===== src/rtl/booth_mult_seq_pkg.sv =====
// Shared definitions for the sequential Booth multiplier.
// FSM encodings, Booth op codes and the recode helper.
package booth_mult_seq_pkg;

    localparam logic [1:0] S_IDLE = 2'd0;
    localparam logic [1:0] S_RUN  = 2'd1;
    localparam logic [1:0] S_DONE = 2'd2;

    localparam logic [1:0] OP_NOP = 2'd0;
    localparam logic [1:0] OP_ADD = 2'd1;
    localparam logic [1:0] OP_SUB = 2'd2;

    // {Q[0], q_m1}: 01 adds M, 10 subtracts M, else no-op
    function automatic logic [1:0] booth_op(input logic q0, input logic qm1);
        logic [1:0] op;
        op = OP_NOP;
        if (!q0 && qm1)
            op = OP_ADD;
        else if (q0 && !qm1)
            op = OP_SUB;
        return op;
    endfunction

endpackage


===== src/rtl/booth_mult_seq_sel.sv =====
// Booth recode: picks the adder B operand and carry-in
// from the current multiplier bit pair.
module booth_mult_seq_sel
    import booth_mult_seq_pkg::*;
#(
    parameter int WIDTH = 32
) (
    input  logic             q0,
    input  logic             q_m1,
    input  logic [WIDTH-1:0] m,
    output logic [WIDTH-1:0] add_b,
    output logic             add_cin
);

    logic [1:0] op;

    always_comb begin
        op      = booth_op(q0, q_m1);
        add_b   = '0;
        add_cin = 1'b0;
        unique case (1'b1)
            (op == OP_ADD): begin
                add_b = m;
            end
            (op == OP_SUB): begin
                add_b   = ~m;
                add_cin = 1'b1;
            end
            default: begin
                add_b   = '0;
                add_cin = 1'b0;
            end
        endcase
    end

endmodule


===== src/rtl/booth_mult_seq.sv =====
// Iterative radix-2 Booth signed multiplier using an external CLA.
// Optional BOOTH_MULT_ZERO_SKIP_EN finishes zero-operand products at once.
module booth_mult_seq
    import booth_mult_seq_pkg::*;
#(
    parameter int WIDTH = 32,
    parameter int CNT_W = 6
) (
    input  logic             clock,
    input  logic             resetn,
    input  logic             start,
    input  logic [WIDTH-1:0] multiplicand,
    input  logic [WIDTH-1:0] multiplier,
    output logic             busy,
    output logic             done,
    output logic [WIDTH-1:0] result,
    output logic [WIDTH-1:0] result_hi,
    output logic             ovf,
    output logic [WIDTH-1:0] add_a,
    output logic [WIDTH-1:0] add_b,
    output logic             add_cin,
    input  logic [WIDTH-1:0] add_sum,
    input  logic             add_ovf
);

    localparam logic [CNT_W-1:0] CNT_LOAD = CNT_W'(WIDTH);
    localparam logic [CNT_W-1:0] CNT_ONE  = CNT_W'(1);

    logic [1:0]       state;
    logic [WIDTH-1:0] a;
    logic [WIDTH-1:0] q;
    logic             q_m1;
    logic [WIDTH-1:0] m;
    logic [CNT_W-1:0] count;

    logic             s;
    logic [WIDTH-1:0] a_nx;
    logic [WIDTH-1:0] q_nx;
    logic             ovf_nx;
    logic             skip;

    booth_mult_seq_sel #(
        .WIDTH(WIDTH)
    ) u_sel (
        .q0     (q[0]),
        .q_m1   (q_m1),
        .m      (m),
        .add_b  (add_b),
        .add_cin(add_cin)
    );

    assign add_a = a;

    // add_ovf restores the true sign when M is the most-negative value
    assign s      = add_sum[WIDTH-1] ^ add_ovf;
    assign a_nx   = {s, add_sum[WIDTH-1:1]};
    assign q_nx   = {add_sum[0], q[WIDTH-1:1]};
    assign ovf_nx = (a_nx != {WIDTH{q_nx[WIDTH-1]}});

`ifdef BOOTH_MULT_ZERO_SKIP_EN
    assign skip = (multiplicand == '0) || (multiplier == '0);
`else
    assign skip = 1'b0;
`endif

    always_ff @(posedge clock or negedge resetn) begin
        if (!resetn) begin
            state     <= S_IDLE;
            a         <= '0;
            q         <= '0;
            q_m1      <= 1'b0;
            m         <= '0;
            count     <= '0;
            result    <= '0;
            result_hi <= '0;
            ovf       <= 1'b0;
            done      <= 1'b0;
            busy      <= 1'b0;
        end else begin
            done <= 1'b0;
            case (state)
                S_RUN: begin
                    a     <= a_nx;
                    q     <= q_nx;
                    q_m1  <= q[0];
                    count <= count - CNT_ONE;
                    if (count == CNT_ONE) begin
                        state     <= S_DONE;
                        busy      <= 1'b0;
                        done      <= 1'b1;
                        result    <= q_nx;
                        result_hi <= a_nx;
                        ovf       <= ovf_nx;
                    end
                end
                default: begin
                    state <= S_IDLE;
                    if (start) begin
                        m     <= multiplicand;
                        q     <= multiplier;
                        a     <= '0;
                        q_m1  <= 1'b0;
                        count <= CNT_LOAD;
                        if (skip) begin
                            state     <= S_DONE;
                            done      <= 1'b1;
                            result    <= '0;
                            result_hi <= '0;
                            ovf       <= 1'b0;
                        end else begin
                            state <= S_RUN;
                            busy  <= 1'b1;
                        end
                    end
                end
            endcase
        end
    end

endmodule

===== config.mk =====
export PLATFORM = asap7
export DESIGN_NAME = booth_mult_seq
export DESIGN_NICKNAME = d
export VERILOG_FILES = /design/src/rtl/booth_mult_seq_pkg.sv /design/src/rtl/booth_mult_seq_sel.sv /design/src/rtl/booth_mult_seq.sv
export SDC_FILE = /design/constraint.sdc
export NUM_CORES = 1
export LEC_CHECK = 0
export BUFFER_PORTS_ARGS = -buffer_cell BUFx2_ASAP7_75t_R
export CAP_MARGIN = 20
export CORE_MARGIN = 2
export CORE_UTILIZATION = 45
export CORNER = BC
export CTS_CLUSTER_SIZE = 24
export DETAILED_ROUTE_END_ITERATION = 16
export GPL_TIMING_DRIVEN = 1
export PLACE_DENSITY = 0.73
export SLEW_MARGIN = 20
export SYNTH_ARGS = -nofsm -noshare
export SYNTH_HDL_FRONTEND = slang
export SYNTH_SLANG_ARGS = --single-unit

===== constraint.sdc =====
# times in ps, capacitances in fF
create_clock -name clock -period 185 [get_ports clock]
set_input_delay 18.5 -clock clock [delete_from_list [all_inputs] [get_ports clock]]
set_output_delay 18.5 -clock clock [all_outputs]
set_load 1 [all_outputs]

# Word-level counts from Yosys, hierarchy flattened
# Index checks and enable logic that the tools add are counted.
[totals]
word_cells = 55
register_bits = 172
[op_classes]
muxes = 26
n_addsub = 1
n_reduce_logical = 8
n_bitwise = 3
n_eq_ne = 6
[op_table]
columns = ["op", "count"]
rows = [
  ["$mux 32", 8],
  ["$pmux 32 s2", 1],
  ["$ne 32x32->1", 1],
  ["$not 32->32", 1],
  ["$mux 6", 2],
  ["$mux 1", 11],
  ["$mux 2", 4],
  ["$eq 6x1->1 const B", 1],
  ["$reduce_and 2->1", 3],
  ["$sub 6x1->6 const B", 1],
  ["$eq 2x1->1 const B", 2],
  ["$eq 2x2->1 const B", 1],
  ["$logic_and 1x1->1", 2],
  ["$logic_not 1->1", 2],
  ["$ne 2x2->1 const B", 1],
  ["$reduce_bool 2->1", 1],
  ["$not 1->1", 1],
  ["$xor 1x1->1", 1],
]

# Logic depth before layout (Yosys ltp)
# Gate-level depths: netlist (run 1).
[logic_depth]
ltp_word = 6
mapped_depth = 7

# Cells and area by module
# From an unflattened synthesis (run 1), not the netlist that was laid out.
[unflattened]
hier_cells = 892
area_unflattened_um2 = 128.158
[modules_own_cells]
columns = ["module", "cells_per_inst", "area_each_um2", "instances", "seq_area_each_um2"]
rows = [
  ["booth_mult_seq", 785, 119.410, 1, 65.202],
  ["booth_mult_seq_sel", 107, 8.748, 1, 0.000],
]

# Worst setup path before layout (run 1)
# OpenSTA, ideal clock, no wires.
[synth_path]
kind = "flip-flop to flip-flop"
start = "reg state[0]"
end = "reg result_hi[10]"
setup_slack_ps = 10.5
path_stages_with_launch = 7
synth_period_minus_slack_ps = 174.5
setup_time_ps = 14.7
arrival_time_ps = 159.8
path_cell_list = "DFFASRHQNx1 INVx2 AND3x4 BUFx3 BUFx2 AND3x1 AO21x2"
[synth_between]
elab_chain_cells = 2
[synth_lines]
columns = ["item", "line", "source"]
rows = [
  ["start, declared", "booth_mult_seq.sv:29", "logic [1:0] state;"],
  ["start signal, assigned", "booth_mult_seq.sv:68", "state <= S_IDLE;"],
  ["start signal, assigned", "booth_mult_seq.sv:88", "state <= S_DONE;"],
  ["start signal, assigned", "booth_mult_seq.sv:97", "state <= S_IDLE;"],
  ["$eq 2x1->1", "booth_mult_seq.sv:81", "case (state)"],
  ["$reduce_and 2->1 (no source line)", "--", ""],
  ["end signal, assigned", "booth_mult_seq.sv:92", "result_hi <= a_nx;"],
  ["end, declared", "booth_mult_seq.sv:17", "output logic [WIDTH-1:0] result_hi,"],
]
# Every way passes these cells.
# A chain may end at the register's enable or synchronous reset.

# Final worst setup path (run 1)
[layout_path]
start = "reg q_m1"
end = "out add_b[6]"
[layout_between]
elab_chain_cells = 6
word_cells_on_any_way = 8
classes_between = "eq/ne: 2; mux: 3; reduce/logical: 3"
[layout_lines]
columns = ["item", "line", "source"]
rows = [
  ["start, declared", "booth_mult_seq.sv:32", "logic q_m1;"],
  ["start signal, assigned", "booth_mult_seq.sv:85", "q_m1 <= q[0];"],
  ["$logic_not 1->1", "booth_mult_seq_pkg.sv:19", "else if (q0 && !qm1)"],
  ["$logic_and 1x1->1", "booth_mult_seq_pkg.sv:19", ""],
  ["$mux 2", "booth_mult_seq_pkg.sv:19", ""],
  ["$mux 2 (*)", "booth_mult_seq_pkg.sv:17", "if (!q0 && qm1)"],
  ["$eq 2x2->1 or $eq 2x1->1 (tied branches)", "booth_mult_seq_sel.sv:25, booth_mult_seq_sel.sv:22", ""],
  ["$pmux 32 s2 (*)", "booth_mult_seq_sel.sv:21", "unique case (1'b1)"],
  ["end, declared", "booth_mult_seq.sv:20", "output logic [WIDTH-1:0] add_b,"],
]
# Mark *: on every way between the ends. The rest lies on a longest branch, timed or not.

==> flow_summary.ini, run 1 <==
[status]
status = finished with violations
violations = negative setup slack

[finish]
nets = 1642
synthToLayoutAreaGrowth_pct = 43.4
mostFrequentLayoutCells = BUFx2 (468), DFFASRHQNx1 (172), TIEHIx1 (172)
diodes = 0
drive_gt1_frac = 0.444
regArea_um2 = 65.2
fillers = 1350
fin_util = 0.661
fin_area_um2 = 182
multi_input_area_um2 = 50.5
final_common_cell = BUFx2
final-instance-count-excl-fill = 1677

[timing]
finalHoldViolations = 0
slew_headroom = 0.669
period_minus_slack_ps = 215
finalMaxSlewViolations = 0
max_freq_mhz = 4650
finalWorstSetupSlack_ps = -30.2
timing.hold.ws_ps = 2.47
final-setup-viol-count = 33
finalClockSkew_ps = 4.22
worst_pin_slew_ps = 106
rsz0062_at_grt = true
fin_crit_sh = 1.16
tns_ps = -946

[worst_setup_path]
crit_type = reg2out
reg2reg_to = result[5]
crit_chain = BUFx3 -> BUFx6f -> BUFx12f -> AND3x1 -> AO21x1 -> BUFx3
required_ps = 167
slowest_stage = DFFASRHQNx1
cp_slowest_stage_delay_ps = 43
crit_path_max_fanout = 8
ff2ff_path_depth = 5
r2r_slack_ps = 8
cpMostUsedCell = BUFx3
start_kind = flip-flop
path_buf_inv = 4
crit_family = buffers and inverters
cp-end-kind = output port
cp.arrival_ps = 197
r2r_start = count[0]

[die]
core.rowCount = 61
die_area_um2 = 432
start_util = 0.461
coreArea_um2 = 275
io_pins = 232
die_x_um = 20.8
die_h_um = 20.8

[hold_path]
holdCritStartpoint = multiplicand[1]
min_path_type = in2reg
min_to = m[1]
whs_path_depth = 5

[synth]
async_flop_share = 1.00
synth_area_leaders = DFFASRHQNx1 (51%), AND3x1 (6.7%), AOI21x1 (6.0%)
syn_area_um2 = 127
synthFlopType = DFFASRHQNx1
yosys_warnings = 1
yosys_register_bits = 172
yosysSeqAreaShare = 0.514
synth_top_area_frac = 0.514
synth_top_area_cell = DFFASRHQNx1
yosysUniqueCellTypes = 36
syn_inst = 861
avgSynthCellArea_um2 = 0.147

[drt]
drc_errors = 0
wl_per_cell_um = 2.10
vias = 10900
dr.pass1.iters = 4
drtIter0Drc = 231
wl_m2_um = 1140
routed_wl_um = 3530
ant_nets = 0
via_per_inst = 6.52
m3_length_um = 1710
wl_m4_um = 479

[global_routing]
grt-ovfl-total = 0
grt_pass1_vias = 10100
grt_use_total = 0.0973
grt_max_degree = 38
grt_pass1_wl_um = 5420

[clock_network]
cts-root-buf = BUFx4
clk_pin_slew_ps = 15
clock_sinks = 172
htreeDepth = 4
clk_path_buf_depth = 2
numCtsBuffers = 17
cts_tree = built
clock_latency_ps = 64

[placed_design]
dp.cells = 1359
dp_hpwl_um = 2360
io_buffers = 231
postPlaceCellArea_um2 = 153
place_ws_ps = 12.2
place.gp.congestion = 0.553

[pwr]
leakage_nw = 91.5
peakVddDrop_mv = 23.7
cellPowerDensity_nw_per_um2 = 44800
finalPower_mw = 8.15

[run]
cap_viol_max_count = 0
-- worst min-delay path, cell delays in order --
cell and delay [ps]:
BUFx2 11, BUFx2 13, BUFx2 12, BUFx2 12, AO21x1 14
-- synth_stat cells (2+ instances only) --
cell type / count
AO21x2: 17
OAI21x1: 34
BUFx6f: 7
BUFx12f: 3
OR4x1: 9
OR5x1: 2
AO21x1: 85
AND3x1: 97
OA21x2: 35
BUFx3: 10
INVx1: 108
AND5x1: 3
BUFx2: 49
OA211x2: 32
NOR2x1: 66
NAND3x1: 2
OR3x1: 7
AOI21x1: 65
DFFASRHQNx1: 172
NAND2x1: 35
AND4x1: 4
AND2x2: 5
-- worst max path at each step --
| stage | start | to | slack, ps | cells after the start |
|---|---|---|---|---|
| final | q_m1 | add_b[6] | -30 | 6 |
| after global routing | q_m1 | add_b[6] | -38 | 6 |
| after CTS | q_m1 | add_b[29] | -32 | 6 |
| after detailed placement | state[1] | m[27] | 12 | 5 |
| after global placement | state[1] | m[20] | 12 | 5 |
| after floorplan | state[0] | result_hi[10] | 11 | 6 |
-- kinds of logic (layout without fill, tap and decap cells) --
| logic type | count (synthesis) | after routing | synth area share |
|---|---|---|---|
| AND/OR/NAND/NOR | 235 | 235 | 0.170 |
| buffers and inverters | 179 | 702 | 0.0876 |
| other | 1 | 172 | 0.000345 |
| XOR/XNOR | 1 | 1 | 0.00126 |
| flip-flops | 172 | 172 | 0.514 |
| AO/OA/AOI/OAI | 273 | 273 | 0.227 |
-- registers in the layout (all words and copies together), names as in the netlist, 2 cells and up --
name / cells
add_a: 32
count: 6
m: 32
q: 32
result: 32
result_hi: 32
state: 2
-- routing by layer --
layer / part of all wire / track usage
M4: 0.14 / 0.0385
M5: 0.054 / 0.0362
M2: 0.32 / 0.202
M7: 0 / 0
M3: 0.49 / 0.198
M6: 0.0017 / 0.00503
-- power breakdown --
part	switching, mW	internal, mW	total [mW]
logic	1.84	2.12	3.96
registers	0.568	2.41	2.98
clock network	0.596	0.613	1.21
-- repair_timing --
item,CTS,global route
resized for setup,66,0
setup buffers,9,2
hold buffers,265,3
hold endpoints to repair,161,3
cloned,7,0
endpoints found under the setup margin,33,39
pin swaps,0,2
-- cell type report --
type                       count  area share
clock inverter                12      0.0104
sequential                   172       0.359
clock buffer                  20      0.0206
tap                          122      0.0196
tie                          172      0.0414
inverter                     110      0.0268
timing repair buffer         560       0.245
multi-input combinational    509       0.278
Power figures use the tool's default switching activity.
==> inputs of run 2 (changes only) <==
Settings changed: PLACE_DENSITY 0.73 to 0.7, SETUP_SLACK_MARGIN from default to 15.0.
==> run 2 against run 1 <==
Effect of this change:
- count of clock-buffer cells in the layout fell by 1
- design area rose by 5.1%
- die area did not move
- routed wire length rose by 7.8%
- sequential share of layout area fell by 1.7 points
- critical endpoint is now add_b[11]
- cell count rose by 3.0%
- the flow still finishes with violations (negative setup slack)
- non-clock buffer count rose by 48
- fmax fell by 0.69%
- largest power group unchanged
- worst hold slack got worse by 0.75 ps
- clock power barely moved
- highest routed layer is now M5
- sequential power barely moved
==> flow_summary.ini, run 2 (synthesis gave the netlist of run 1 again) <==
[status]
status = finished with violations
violations = negative setup slack

[die]
io_pins = 232
core.rowCount = 61
die_area_um2 = 432
die_h_um = 20.8
die_x_um = 20.8
coreArea_um2 = 275
start_util = 0.461

[pwr]
p_comb_frac = 0.505
seqPwrFrac = 0.354
finalPower_mw = 8.48
cell_internal_pwr_mw = 5.34
netSwitchingPower_mw = 3.14
peakVddDrop_mv = 24.7
leakage_nw = 106
swShare = 0.370
clkPwrFrac = 0.140
cellPowerDensity_nw_per_um2 = 44400

[placed_design]
io_buffers = 231
place_ws_ps = 15.3
dp.cells = 1363
place.gp.congestion = 0.557
dp_hpwl_um = 2350
postPlaceCellArea_um2 = 154

[timing]
finalMaxSlewViolations = 0
max_freq_mhz = 4620
fin_crit_sh = 1.17
tns_ps = -948
finalWorstSetupSlack_ps = -31.7
final-setup-viol-count = 33
finalHoldViolations = 0
period_minus_slack_ps = 217
rsz0062_at_grt = true
slew_headroom = 0.770
finalClockSkew_ps = 3.58
worst_pin_slew_ps = 73.6

[global_routing]
grt_max_degree = 41
grt-ovfl-total = 0
grt_pass1_vias = 10200
grt_pass1_wl_um = 5410
grt_use_total = 0.0968

[worst_setup_path]
cp-end-kind = output port
crit_path_max_fanout = 8
crit_type = reg2out
ff2ff_path_depth = 5
cp.arrival_ps = 198
r2r_start = count[4]
reg2reg_to = result_hi[4]
required_ps = 167
r2r_slack_ps = 2
start_kind = flip-flop
crit_start = q[0]

[clock_network]
numCtsBuffers = 17
clk_path_buf_depth = 2
cts_tree = built
cts-root-buf = BUFx4
clock_latency_ps = 64
htreeDepth = 4
clock_sinks = 172
clk_pin_slew_ps = 18

[drt]
drc_errors = 0
vias = 11500
routed_wl_um = 3800
ant_nets = 0
dr.pass1.iters = 4
via_per_inst = 6.66
wl_per_cell_um = 2.20
drtIter0Drc = 289

[finish]
diodes = 0
nets = 1693
fin_area_um2 = 191
fillers = 1323
synthToLayoutAreaGrowth_pct = 50.7
mostFrequentLayoutCells = BUFx2 (460), DFFASRHQNx1 (172), TIEHIx1 (172)
final-instance-count-excl-fill = 1728
final_common_cell = BUFx2
drive_gt1_frac = 0.471

[hold_path]
holdCritStartpoint = add_sum[16]
whs_path_depth = 5
min_path_type = in2reg
min_to = result_hi[15]

[run]
cap_viol_max_count = 0
run 2: cell types whose count changed in the layout (fill, tap and decap cells not counted), sizes merged:
cell	before	now
NAND2	36	39
BUF	580	627
INV	119	120
run 2: worst max-delay path, stage by stage, from the launching register on:
cell         delay [ps]
DFFASRHQNx1          49
INVx3                18
BUFx6f               19
AND3x1               18
AO21x1               13
BUFx3                14
run 2: layout make-up:
| cell class | instances | area, um2 | share of cell area |
|---|---|---|---|
| clock buffer | 19 | 3.62 | 0.0189 |
| timing repair buffer | 608 | 52.5 | 0.275 |
| multi-input combinational | 512 | 51.8 | 0.271 |
| clock inverter | 13 | 1.90 | 0.00992 |
| sequential | 172 | 65.2 | 0.341 |
| tap | 122 | 3.56 | 0.0186 |
| inverter | 110 | 4.93 | 0.0258 |
| tie | 172 | 7.52 | 0.0394 |
run 2: worst max-delay path by stage:
stage               cells past startpoint       endpoint  slack (ps)
global route                            5      add_b[11]         -39
global placement                        5  result_hi[13]          17
floorplan                               7  result_hi[16]          15
detailed placement                      5  result_hi[16]          15
finish                                  5      add_b[11]         -32
CTS                                     5       add_b[3]         -31
run 2: layer usage:
layer,wire (um),up-vias,track usage
M6,0,0,0
M7,0,-,0
M3,1870,969,0.196
M5,179,0,0.0325
M4,530,170,0.0397
M2,1220,6203,0.206
M1,-,4172,-
run 2: power groups by stage:
stage	sequential, mW	clock, mW	combinational (mW)
after floorplan	2.95	0	2.44
after global placement	3.00	0	3.42
after detailed placement	3.01	0	3.46
after CTS	2.98	1.20	3.85
after global routing	3.04	1.24	4.48
final	3.01	1.19	4.28
run 2: metrics by stage:
stage / hold WS [ps] / util
after detailed placement: 21.4 / 0.560
after CTS: 0.0653 / 0.659
after floorplan: 1.60 / -
after global placement: 21.4 / 0.560
after global routing: 0.126 / 0.695
final: 1.72 / 0.695
run 2: repair_timing:
item / CTS / global route
hold buffers: 264 / 2
setup endpoints to repair: 50 / 170
gates cloned: 5 / 27
gates resized for setup: 58 / 115
pin swaps: 13 / 53
setup buffers: 3 / 32
endpoints found under the hold margin: 304 / 2
